## src/rtl/pc_sequencer.sv

```systemverilog
// Fetch-PC unit: owns the PC, resolves branches/jumps, and parks redirects during fetch stalls.
// Optional exception entry/return support is compiled in with `define PC_EXC_EN.
module pc_sequencer #(
    parameter int unsigned      WIDTH      = 32,
    parameter logic [WIDTH-1:0] RESET_PC   = 32'h0000_3000
`ifdef PC_EXC_EN
    ,
    parameter logic [WIDTH-1:0] EXC_VECTOR = 32'h0000_4180
`endif
) (
    input  logic             clk,
    input  logic             reset,
    input  logic             stall,
    input  logic             fetch_ready,
    input  logic             dec_valid,
    input  logic [WIDTH-1:0] dec_pc,
    input  logic [2:0]       br_op,
    input  logic [1:0]       jump_op,
    input  logic [WIDTH-1:0] rs_val,
    input  logic [WIDTH-1:0] rt_val,
    input  logic [15:0]      imm16,
    input  logic [25:0]      index26,
`ifdef PC_EXC_EN
    input  logic             exc_req,
    input  logic             eret,
    output logic [WIDTH-1:0] epc_o,
`endif
    output logic [WIDTH-1:0] pc_o,
    output logic [WIDTH-1:0] link_o,
    output logic             taken_o,
    output logic             align_err_o
);

    localparam logic [WIDTH-1:0] Four = WIDTH'(4);

    logic [WIDTH-1:0] pc_q, pc_d;
    logic [WIDTH-1:0] pend_q, pend_d;
    logic             pend_v_q, pend_v_d;
    logic             align_q, align_d;
`ifdef PC_EXC_EN
    logic [WIDTH-1:0] epc_q, epc_d;
`endif

    logic [WIDTH-1:0] seq_pc, br_tgt, j_tgt, jr_tgt, rq_tgt;
    logic             rs_neg, rs_zero, br_true, jr_sel, jr_mis, rq, adv;

    assign seq_pc  = dec_pc + Four;
    assign rs_neg  = rs_val[WIDTH-1];
    assign rs_zero = (rs_val == '0);
    assign br_tgt  = seq_pc + {{(WIDTH-18){imm16[15]}}, imm16, 2'b00};
    assign j_tgt   = {seq_pc[WIDTH-1:28], index26, 2'b00};
    assign jr_tgt  = {rs_val[WIDTH-1:2], 2'b00};
    assign adv     = ~stall & fetch_ready;

    always_comb begin
        br_true = 1'b0;
        case (br_op)
            3'd1:    br_true = (rs_val == rt_val);
            3'd2:    br_true = (rs_val != rt_val);
            3'd3:    br_true = rs_neg | rs_zero;
            3'd4:    br_true = ~rs_neg & ~rs_zero;
            3'd5:    br_true = rs_neg;
            3'd6:    br_true = ~rs_neg;
            default: br_true = 1'b0;
        endcase
    end

    // A true branch beats a simultaneous jump; otherwise the jump decides the target.
    assign jr_sel = ~br_true & (jump_op == 2'd3);
    assign jr_mis = jr_sel & (rs_val[1:0] != 2'b00);
    assign rq     = dec_valid & (br_true | (jump_op != 2'd0));
    assign rq_tgt = br_true ? br_tgt : (jr_sel ? jr_tgt : j_tgt);

    always_comb begin
        pc_d     = pc_q;
        pend_d   = pend_q;
        pend_v_d = pend_v_q;
        align_d  = 1'b0;
`ifdef PC_EXC_EN
        epc_d    = epc_q;
        if (exc_req) begin
            pc_d     = EXC_VECTOR;
            epc_d    = dec_valid ? dec_pc : pc_q;
            pend_v_d = 1'b0;
        end else if (adv && eret) begin
            pc_d     = epc_q;
            pend_v_d = 1'b0;
        end else
`endif
        if (adv) begin
            // Any advance retires the pending slot; a fresh redirect supersedes it.
            pend_v_d = 1'b0;
            if (rq) begin
                pc_d    = rq_tgt;
                align_d = jr_mis;
            end else if (pend_v_q) begin
                pc_d = pend_q;
            end else begin
                pc_d = pc_q + Four;
            end
        end else if (rq) begin
            pend_d   = rq_tgt;
            pend_v_d = 1'b1;
            align_d  = jr_mis;
        end
    end

    always_ff @(posedge clk) begin
        if (reset) begin
            pc_q     <= RESET_PC;
            pend_q   <= '0;
            pend_v_q <= 1'b0;
            align_q  <= 1'b0;
`ifdef PC_EXC_EN
            epc_q    <= '0;
`endif
        end else begin
            pc_q     <= {pc_d[WIDTH-1:2], 2'b00};
            pend_q   <= pend_d;
            pend_v_q <= pend_v_d;
            align_q  <= align_d;
`ifdef PC_EXC_EN
            epc_q    <= epc_d;
`endif
        end
    end

    assign pc_o        = pc_q;
    assign link_o      = seq_pc;
    assign taken_o     = rq;
    assign align_err_o = align_q;
`ifdef PC_EXC_EN
    assign epc_o       = epc_q;
`endif

endmodule
```

## config.mk

```make
export PLATFORM = ihp-sg13g2
export DESIGN_NAME = pc_sequencer
export DESIGN_NICKNAME = d
export VERILOG_FILES = /design/src/rtl/pc_sequencer.sv
export SDC_FILE = /design/constraint.sdc
export NUM_CORES = 1
export LEC_CHECK = 0
export BUFFER_PORTS_ARGS = -buffer_cell sg13g2_buf_2
export CAP_MARGIN = 10
export CELL_PAD_IN_SITES_DETAIL_PLACEMENT = 0
export CELL_PAD_IN_SITES_GLOBAL_PLACEMENT = 1
export CORE_AREA = 20 20 210 213
export DETAILED_ROUTE_END_ITERATION = 8
export DIE_AREA = 0 0 230 233
export GPL_TIMING_DRIVEN = 0
export PLACE_DENSITY_LB_ADDON = 0.25
export SLEW_MARGIN = 20
export SYNTH_ARGS = -nofsm -noshare
export SYNTH_HDL_FRONTEND = slang
export SYNTH_SLANG_ARGS = --single-unit
```

## constraint.sdc

```tcl
create_clock -name clk -period 3.1 [get_ports clk]
set_clock_uncertainty 0.2 [all_clocks]
set_input_delay 0.155 -clock clk [delete_from_list [all_inputs] [get_ports clk]]
set_output_delay 0.155 -clock clk [all_outputs]
set_load 0.01 [all_outputs]
```

==> results of run 1 <==
## state kept, by name (all words and copies together) (netlist names)
| name | flops |
|---|---|
| align_err_o | 1 |
| pend_v_q | 1 |
| pc_o | 30 |
| pend_q | 30 |
## final timing paths
path | start | endpoint | slack, ns | cells after the start
worst max-delay path | dec_pc[3] | pend_q[31] | 0.17 | 18
worst min-delay path | index26[2] | pend_q[4] | 0.04 | 5
worst max register to register | pc_o[2] | pc_o[31] | 0.52 | 14
worst min register to register | pend_q[22] | pend_q[22] | 0.10 | 2
## metrics by stage
step / setup TNS [ns] / std cells / worst slack, ns / hold slack, ns
CTS: 0 / 1590 / 0.00609 / 0.0286
floorplan: 0 / 1318 / 0.678 / 0.0412
finish: 0 / 1599 / 0.167 / 0.0399
global route: 0 / 1599 / 0.0194 / 0.00810
detailed placement: -16.49 / 1568 / -0.440 / 0.0898
global placement: -5.04 / 1496 / -0.245 / 0.0805
## cell usage in the layout, fill, tap and decap left out, types with 26 or more instances in the layout
cell / count
nand3_1: 55
dfrbpq_1: 62
buf_1: 176
nor4_1: 26
xor2_1: 30
xnor2_1: 103
and2_1: 28
nor3_1: 42
a21oi_1: 103
buf_2: 205
inv_1: 40
nor2_1: 124
nand2_1: 146
tiehi: 62
a221oi_1: 27
mux2_1: 43
nand4_1: 43
o21ai_1: 112
## layer usage
| metal | part of all wire [%] | wire length (microns) |
|---|---|---|
| Metal5 | 0.084 | 43 |
| Metal4 | 6.7 | 3410 |
| Metal3 | 43 | 22000 |
| Metal2 | 50 | 25600 |
## synthesized netlist by cell type (6+ instances only)
cell type,number,area [sq um]
a21o_1,21,267
a21oi_1,103,934
a221oi_1,27,392
a22oi_1,19,206
and2_1,28,254
and3_1,9,114
and4_1,9,131
buf_1,105,762
buf_2,17,154
dfrbpq_1,62,3040
inv_1,38,207
mux2_1,43,780
nand2_1,146,1060
nand2b_1,21,191
nand3_1,55,499
nand3b_1,10,127
nand4_1,43,468
nor2_1,124,900
nor2b_1,8,72.6
nor3_1,42,381
nor4_1,28,305
o21ai_1,112,1020
or2_1,13,118
or3_1,11,140
or4_1,6,87.1
xnor2_1,103,1500
xor2_1,30,435
## logic make-up after synthesis
| group | Yosys count |
|---|---|
| multiplexers | 43 |
| other | 2 |
| AND/OR/NAND/NOR | 566 |
| XOR/XNOR | 133 |
| flip-flops | 62 |
| buffers and inverters | 167 |
| AO/OA/AOI/OAI | 283 |
## worst reg2reg max path: stages (launching register included)
cell and delay [ns]:
dfrbpq_1 0.18, buf_1 0.15, and4_1 0.17, buf_1 0.13, nand4_1 0.31, nor2_1 0.24, and2_1 0.14, buf_1 0.13
and4_1 0.23, nand3_1 0.13, xor2_1 0.12, nand2b_1 0.05, and3_1 0.14, a221oi_1 0.04, a21oi_1 0.11
## timing repair
item                                    in CTS  in global routing
endpoints found under the setup margin      29                 41
pin swaps                                    3                  5
hold buffers                                 2                  0
gates resized for setup                      2                 11
setup buffers                                1                  9
hold endpoints to repair                     3                  0
## power by group
part / total, mW / switching [mW] / internal [mW]
clock: 1.07 / 0.296 / 0.773
combinational: 0.791 / 0.479 / 0.312
sequential: 1.18 / 0.0299 / 1.15
total: 3.04 / 0.805 / 2.24
## final cells by class
class	count	area share, %
multi-input combinational	1025	57.7
clock inverter	2	0.0591
buffer	129	5.68
tie	64	2.52
timing repair buffer	262	12.3
sequential	62	16.5
inverter	38	1.12
clock buffer	17	4.07
==> impl_metrics.json, run 1 <==
{
  "report.final.hold_viol_count": 0,
  "drv_slew": 0,
  "multi_input_area_sq_um": 10600,
  "htreeDepth": 4,
  "status": "finished, violations left",
  "synthFlopType": "dfrbpq_1",
  "die_y_microns": 233,
  "nFillCells": 2242,
  "cts_tree": "built",
  "slowest_delay_ns": 0.22,
  "criticalPathCategory": "input port to flop",
  "start_kind": "input port",
  "grt_max_degree": 17,
  "grt_pass1_vias": 10200,
  "cap_violations": 0,
  "use_metal4_pct": 0.557,
  "syn_area_sq_um": 14900,
  "start_util_pct": 41.6,
  "max_slew.worst_pin.slew_ns": 0.396,
  "port_buffers": 178,
  "n_tap_cell": 0,
  "ff_latch_area_sq_um": 3040,
  "finalCritPeriodShare_pct": 94.6,
  "max-slew-margin-rel_pct": 84.2,
  "finalNetCount": 1747,
  "drt-initial-drc-count": 677,
  "cp-end-kind": "flop",
  "clock-sinks": 62,
  "power_mw": 3.04,
  "num_vias": 10300,
  "synth.mux.area_fraction_pct": 5.23,
  "fp.coreArea_sq_um": 35800,
  "drv_fanout": 1,
  "synth_compound_area_share_pct": 19.0,
  "cp_cell_sequence": "buf_8 -> buf_1 -> and3_2 -> buf_2 -> buf_2 -> buf_2 -> a22oi_1 -> nor4_1 -> a21oi_1 -> nor4_1 -> a221oi_1 -> buf_2 -> or4_1 -> buf_1 -> a22oi_1 -> or2_1 -> mux2_1 -> a21o_1",
  "setup_viol": 0,
  "vias_per_cell": 6.42,
  "worstHoldPathType": "input port to flop",
  "rsz0062_at_grt": "no",
  "grt_pass1_wl_microns": 73600,
  "drt_pass1_iterations": 5,
  "cpLargestDelayFamily": "simple AND/OR/NAND/NOR gates",
  "metal2_usage_pct": 30.7,
  "grt-busiest-layer": "Metal2",
  "syn_inst": 1256,
  "wl_microns": 51000,
  "syn2layout_area_growth_pct": 23.5,
  "ir_drop_mv": 3.65,
  "hpwlAfterDp_microns": 43800,
  "timing.critical_path.buf_inv": 7,
  "critPathArrivalTime_ns": 2.93,
  "period_minus_slack_ns": 2.93,
  "antenna_found_initial": 0,
  "drc_errors": 0,
  "synth_warnings": 1,
  "synth_comb_area_leader": "simple AND/OR/NAND/NOR gates",
  "clock_tree.buffer_depth": 2,
  "gp_congestion": 0.551,
  "cts-root-buf": "buf_8",
  "critPathRequiredTime_ns": 3.09,
  "post_drt_wl_per_cell_microns": 31.9,
  "synth_xor_area_share_pct": 13.0,
  "worst-path-max-fanout": 8,
  "worst_path_most_repeated_cell": "buf_2",
  "worstSkewPairLatency_ns": 0.31,
  "drive_above_1_share_pct": 15.4,
  "clk_pin_slew_ns": 0.03,
  "yosys.area_share.simple_pct": 34.0,
  "rows": 50,
  "use_metal3_pct": 19.2,
  "powerDensity_nw_per_um2": 165,
  "grt_usage_pct": 12.3,
  "syn_avg_cell_area_sq_um": 11.9,
  "critical_path.slowest_cell": "nor4_1",
  "yosysUniqueCellTypes": 36,
  "pin_count": 214,
  "post-route-util_pct": 51.4,
  "p_leak_nw": 1160,
  "placed_area_sq_um": 17500,
  "die_w_microns": 230,
  "cts-buffers-inserted": 17,
  "synth_seq_cells": 62,
  "failed_checks": "max-fanout violations",
  "antenna_cells": 0,
  "fin_area_sq_um": 18400,
  "ys_seq_area_share_pct": 20.4,
  "fmax_ghz": 0.341,
  "dieArea_sq_um": 53600,
  "ant_nets": 0,
  "grt_overflow": 0
}
No activity file was read; power rests on OpenSTA's default activity.
==> inputs of run 2 (changes only) <==
--- a/config.mk
+++ b/config.mk
@@ -10,11 +10,11 @@
 export CELL_PAD_IN_SITES_DETAIL_PLACEMENT = 0
 export CELL_PAD_IN_SITES_GLOBAL_PLACEMENT = 1
 export CORE_AREA = 20 20 210 213
+export CTS_BUF_LIST = sg13g2_buf_2
 export DETAILED_ROUTE_END_ITERATION = 8
 export DIE_AREA = 0 0 230 233
 export GPL_TIMING_DRIVEN = 0
 export PLACE_DENSITY_LB_ADDON = 0.25
-export SLEW_MARGIN = 20
 export SYNTH_ARGS = -nofsm -noshare
 export SYNTH_HDL_FRONTEND = slang
 export SYNTH_SLANG_ARGS = --single-unit
==> impl_metrics.json, run 2 (synthesis gave the netlist of run 1 again) <==
{
  "placed_area_sq_um": 17500,
  "swShare_pct": 30.7,
  "die_w_microns": 230,
  "antenna_cells": 0,
  "wl_microns": 50900,
  "finalNetCount": 1757,
  "hold_slack_ns": 0.0338,
  "report.final.hold_viol_count": 0,
  "setup_tns_ns": 0,
  "start_kind": "input port",
  "grt_max_degree": 17,
  "gp_congestion": 0.551,
  "reg2reg_slack_ns": 0.51,
  "worstHoldPathType": "input port to flop",
  "worstSkewPairLatency_ns": 0.34,
  "timing.rr.end": "pc_o[31]",
  "pin_count": 214,
  "critical_path.slowest_cell": "nand4_1",
  "power.switching_uw": 694,
  "critPathRequiredTime_ns": 3.11,
  "die_y_microns": 233,
  "cp-end-kind": "flop",
  "drv_fanout": 1,
  "post_drt_wl_per_cell_microns": 31.6,
  "clock-sinks": 62,
  "cpLargestDelayFamily": "buffers and inverters",
  "p_int_mw": 1.57,
  "ir_drop_mv": 2.36,
  "critPathArrivalTime_ns": 2.95,
  "final_cell_mix": "buf_2, buf_1, nand2_1, nor2_1, o21ai_1",
  "powerDensity_nw_per_um2": 126,
  "cap_violations": 0,
  "drt-initial-drc-count": 784,
  "max-slew-margin-rel_pct": 83.7,
  "hold_depth": 5,
  "worst_path_most_repeated_cell": "buf_1",
  "hold_start": "rs_val[30]",
  "grt_pass1_wl_microns": 73300,
  "drt_pass1_iterations": 4,
  "n_tap_cell": 0,
  "criticalPathCategory": "input port to flop",
  "cts_tree": "built",
  "timing.rr.start": "pc_o[2]",
  "mostFrequentLayoutCell": "buf_2",
  "rsz0062_at_grt": "no",
  "worst-path-max-fanout": 8,
  "fp.coreArea_sq_um": 35800,
  "power_frac_comb_pct": 35.0,
  "grt_pass1_vias": 10200,
  "cts-buffers-inserted": 17,
  "syn2layout_area_growth_pct": 20.2,
  "num_vias": 10300,
  "cts-root-buf": "buf_2",
  "clock_tree.buffer_depth": 2,
  "port_buffers": 178,
  "hpwlAfterDp_microns": 43800,
  "sequentialPowerShare_pct": 51.9,
  "fin_area_sq_um": 17900,
  "max_slew.worst_pin.slew_ns": 0.410,
  "dp_slack_ns": -0.440,
  "rows": 50,
  "drive_above_1_share_pct": 15.0,
  "rr_worst_depth": 14,
  "drc_errors": 0,
  "holdPathEnd": "pc_o[30]",
  "ant_nets": 0,
  "grt_usage_pct": 12.3,
  "drv_slew": 0,
  "failed_checks": "max-fanout violations",
  "start_util_pct": 41.6,
  "grt_overflow": 0,
  "cp_cell_sequence": "buf_2 -> xnor2_1 -> nand4_1 -> nor4_2 -> a21oi_1 -> o21ai_1 -> and3_1 -> buf_1 -> buf_1 -> buf_1 -> buf_1 -> buf_2 -> buf_1 -> buf_1 -> a21oi_1 -> o21ai_1",
  "vias_per_cell": 6.38,
  "pwr-share-clk_pct": 13.1,
  "setup_viol": 0,
  "worst_slack_ns": 0.155,
  "period_minus_slack_ns": 2.94,
  "status": "finished, violations left",
  "timing.critical_path.buf_inv": 8,
  "finalCritPeriodShare_pct": 95.0,
  "p_leak_nw": 1170,
  "slowest_delay_ns": 0.37,
  "fmax_ghz": 0.340,
  "dieArea_sq_um": 53600,
  "htreeDepth": 4,
  "antenna_found_initial": 0,
  "clk_pin_slew_ns": 0.06
}
-- run 2: per-stage QoR --
step                instances  total power, mW  util (%)
CTS                      1591             2.25      49.5
floorplan                1318             1.65         -
global route             1609             2.37      50.0
detailed placement       1568             1.96      48.8
global placement         1496             1.92      47.4
finish                   1609             2.26      50.0
-- run 2: per-layer routing --
| layer | vias to the layer above | track usage [%] | wire (microns) |
|---|---|---|---|
| Metal4 | 0 | 0.662 | 3630 |
| Metal5 | - | 0 | 0 |
| Metal2 | 4825 | 30.4 | 25200 |
| Metal1 | 5052 | - | - |
| Metal3 | 394 | 19.2 | 22100 |
-- run 2: area by class of cell --
| type | count | area, sq um |
|---|---|---|
| multi-input cells | 1025 | 10600 |
| inverters | 38 | 207 |
| fillers | 2292 | 17900 |
| repair buffers | 272 | 2380 |
| clock inverters | 2 | 10.9 |
| clock buffers | 17 | 154 |
| tie cells | 64 | 464 |
| flip-flops and latches | 62 | 3040 |
| plain buffers | 129 | 1050 |
-- run 2: how the worst max path moves through the flow --
stage | from | endpoint | slack (ns) | depth (start not counted)
5_1_grt | rs_val[14] | pc_o[29] | 0.003 | 17
6_report | rs_val[14] | pend_q[22] | 0.16 | 16
2_1_floorplan | dec_pc[6] | pend_q[28] | 0.68 | 16
3_3_place_gp | rs_val[14] | pend_q[24] | -0.24 | 15
3_5_place_dp | rs_val[14] | pc_o[29] | -0.44 | 17
4_1_cts | dec_pc[3] | pend_q[30] | 0.02 | 19
-- run 2: power groups by stage --
stage	Combinational, mW	Sequential (mW)	Clock, mW
2_1_floorplan	0.464	1.19	0
3_3_place_gp	0.733	1.19	0
3_5_place_dp	0.771	1.19	0
4_1_cts	0.777	1.17	0.297
5_1_grt	0.865	1.18	0.334
6_report	0.792	1.17	0.296
-- run 2: worst register-to-register path: stages, from the launching register on --
cell,delay [ns]
dfrbpq_1,0.19
buf_1,0.15
and4_1,0.17
buf_1,0.13
nand4_1,0.32
nor2_1,0.24
and2_1,0.14
buf_1,0.13
and4_1,0.24
nand3_1,0.12
xor2_1,0.12
nand2b_1,0.05
and3_1,0.14
a221oi_1,0.04
a21oi_1,0.11
-- run 2: what timing repair did --
action / CTS / global route
hold buffers: 4 / 4
setup endpoints to repair: 20 / 39
gates resized for setup: 1 / 7
setup buffers: 0 / 14
endpoints found under the hold margin: 9 / 4
pin swaps: 1 / 6
==> inputs of run 3 (changes only) <==
--- a/config.mk
+++ b/config.mk
@@ -15,6 +15,7 @@
 export DIE_AREA = 0 0 230 233
 export GPL_TIMING_DRIVEN = 0
 export PLACE_DENSITY_LB_ADDON = 0.25
+export RECOVER_POWER = 25
 export SYNTH_ARGS = -nofsm -noshare
 export SYNTH_HDL_FRONTEND = slang
 export SYNTH_SLANG_ARGS = --single-unit
==> impl_metrics.json, run 3 (synthesis gave the netlist of run 1 again) <==
{
  "slowest_delay_ns": 0.33,
  "critical_path.slowest_cell": "nand4_1",
  "antenna_found_initial": 0,
  "cpLargestDelayFamily": "buffers and inverters",
  "final_cell_mix": "buf_1, buf_2, nand2_1, nor2_1, o21ai_1",
  "period_minus_slack_ns": 2.91,
  "grt_usage_pct": 12.3,
  "die_w_microns": 230,
  "status": "finished, violations left",
  "setup_viol": 0,
  "failed_checks": "max-fanout violations",
  "n_tap_cell": 0,
  "rows": 50,
  "grt_pass1_vias": 10200,
  "ant_nets": 0,
  "criticalPathCategory": "input port to flop",
  "dp_cells": 1568,
  "cp-end-kind": "flop",
  "grt_pass1_wl_microns": 73300,
  "vias_per_cell": 6.41,
  "start_util_pct": 41.6,
  "dp_slack_ns": -0.440,
  "antenna_cells": 0,
  "start_kind": "input port",
  "post_drt_wl_per_cell_microns": 31.6,
  "finalCritPeriodShare_pct": 94.0,
  "grt_max_degree": 17,
  "grt_overflow": 0,
  "worstHoldPathType": "input port to flop",
  "clock-sinks": 62,
  "mostFrequentLayoutCell": "buf_1",
  "drt-initial-drc-count": 712,
  "htreeDepth": 4,
  "worst_slack_ns": 0.187,
  "nFillCells": 2308,
  "hold_depth": 5,
  "drc_errors": 0,
  "drt_pass1_iterations": 5,
  "fmax_ghz": 0.343,
  "critPathArrivalTime_ns": 2.93,
  "dieArea_sq_um": 53600,
  "cap_violations": 0,
  "max-slew-margin-rel_pct": 83.7,
  "powerDensity_nw_per_um2": 126,
  "fin_cells": 1609,
  "pin_count": 214,
  "power_mw": 2.26,
  "p_leak_nw": 1170,
  "hpwlAfterDp_microns": 43800,
  "worstSkewPairLatency_ns": 0.35,
  "rr_worst_depth": 14,
  "finalNetCount": 1757,
  "worst-path-max-fanout": 8,
  "drv_fanout": 1,
  "clock_tree.buffer_depth": 2,
  "cts-root-buf": "buf_2",
  "critPathRequiredTime_ns": 3.12,
  "hold_slack_ns": 0.0274,
  "crit_cells": 17,
  "clk_pin_slew_ns": 0.05,
  "drive_above_1_share_pct": 13.1,
  "drv_slew": 0,
  "wl_microns": 50900,
  "num_vias": 10300,
  "report.final.hold_viol_count": 0,
  "worst_path_most_repeated_cell": "buf_1",
  "timing.critical_path.buf_inv": 8,
  "syn2layout_area_growth_pct": 19.9,
  "setup_tns_ns": 0,
  "gp_congestion": 0.551,
  "cts-buffers-inserted": 17,
  "ir_drop_mv": 2.40,
  "cts_tree": "built",
  "fp.coreArea_sq_um": 35800,
  "cp_cell_sequence": "buf_2 -> xnor2_1 -> nand4_1 -> nor4_2 -> a21oi_1 -> o21ai_1 -> and3_1 -> buf_1 -> buf_1 -> buf_1 -> buf_1 -> buf_2 -> buf_1 -> buf_1 -> nand3_1 -> a21oi_1 -> o21ai_1",
  "max_slew.worst_pin.slew_ns": 0.409,
  "port_buffers": 178,
  "die_y_microns": 233,
  "rsz0062_at_grt": "no"
}
run 3: changes by cell type in the layout (fill, tap and decap cells not counted):
cell	before	now
buf_1	185	216
buf_2	218	187
run 3: final cells by class:
class	count	area [sq um]	area share [%]
Sequential cell	62	3040	17.0
Clock buffer	17	154	0.863
Buffer	129	1050	5.85
Multi-Input combinational cell	1025	10600	59.5
Inverter	38	207	1.16
Clock inverter	2	10.9	0.0609
Timing Repair Buffer	272	2320	13.0
Tie cell	64	464	2.60
run 3: what timing repair did:
| item | 4_1_cts | 5_1_grt |
|---|---|---|
| hold endpoints to repair | 9 | 4 |
| endpoints found under the setup margin | 20 | 39 |
| gates resized for setup | 1 | 7 |
| setup buffers | 0 | 14 |
| pin swaps | 1 | 6 |
| hold buffers | 4 | 4 |
run 3: worst paths after layout:
kind | end | slack (ns) | start
setup / recovery | pc_o[29] | 0.19 | rs_val[14]
hold reg to reg | pend_q[7] | 0.11 | pend_q[7]
hold / removal | pc_o[30] | 0.03 | rs_val[30]
setup reg to reg | pc_o[31] | 0.51 | pc_o[2]
run 3: worst min-delay path: cells and delay by family:
kind	cells	cell delay, ns
AND/OR/NAND/NOR	2	0.18
buffers and inverters	1	0.07
AO/OA/AOI/OAI	2	0.12
run 3: routing by layer:
layer	global-route usage [%]	part of all wire, %	wire [microns]
Metal3	19.2	43	22000
Metal5	0	0	0
Metal2	30.4	49	25100
Metal4	0.662	7.3	3720
run 3: where the power goes:
group / total [mW] / switching, mW / internal, mW
logic: 0.786 / 0.476 / 0.310
registers: 1.17 / 0.0297 / 1.14
clock network: 0.296 / 0.187 / 0.108
run 3: through the flow:
stage / util [%] / area (sq um)
floorplan: - / 15400
global placement: 47.4 / 17000
detailed placement: 48.8 / 17500
CTS: 49.5 / 17700
global route: 49.9 / 17900
finish: 49.9 / 17900
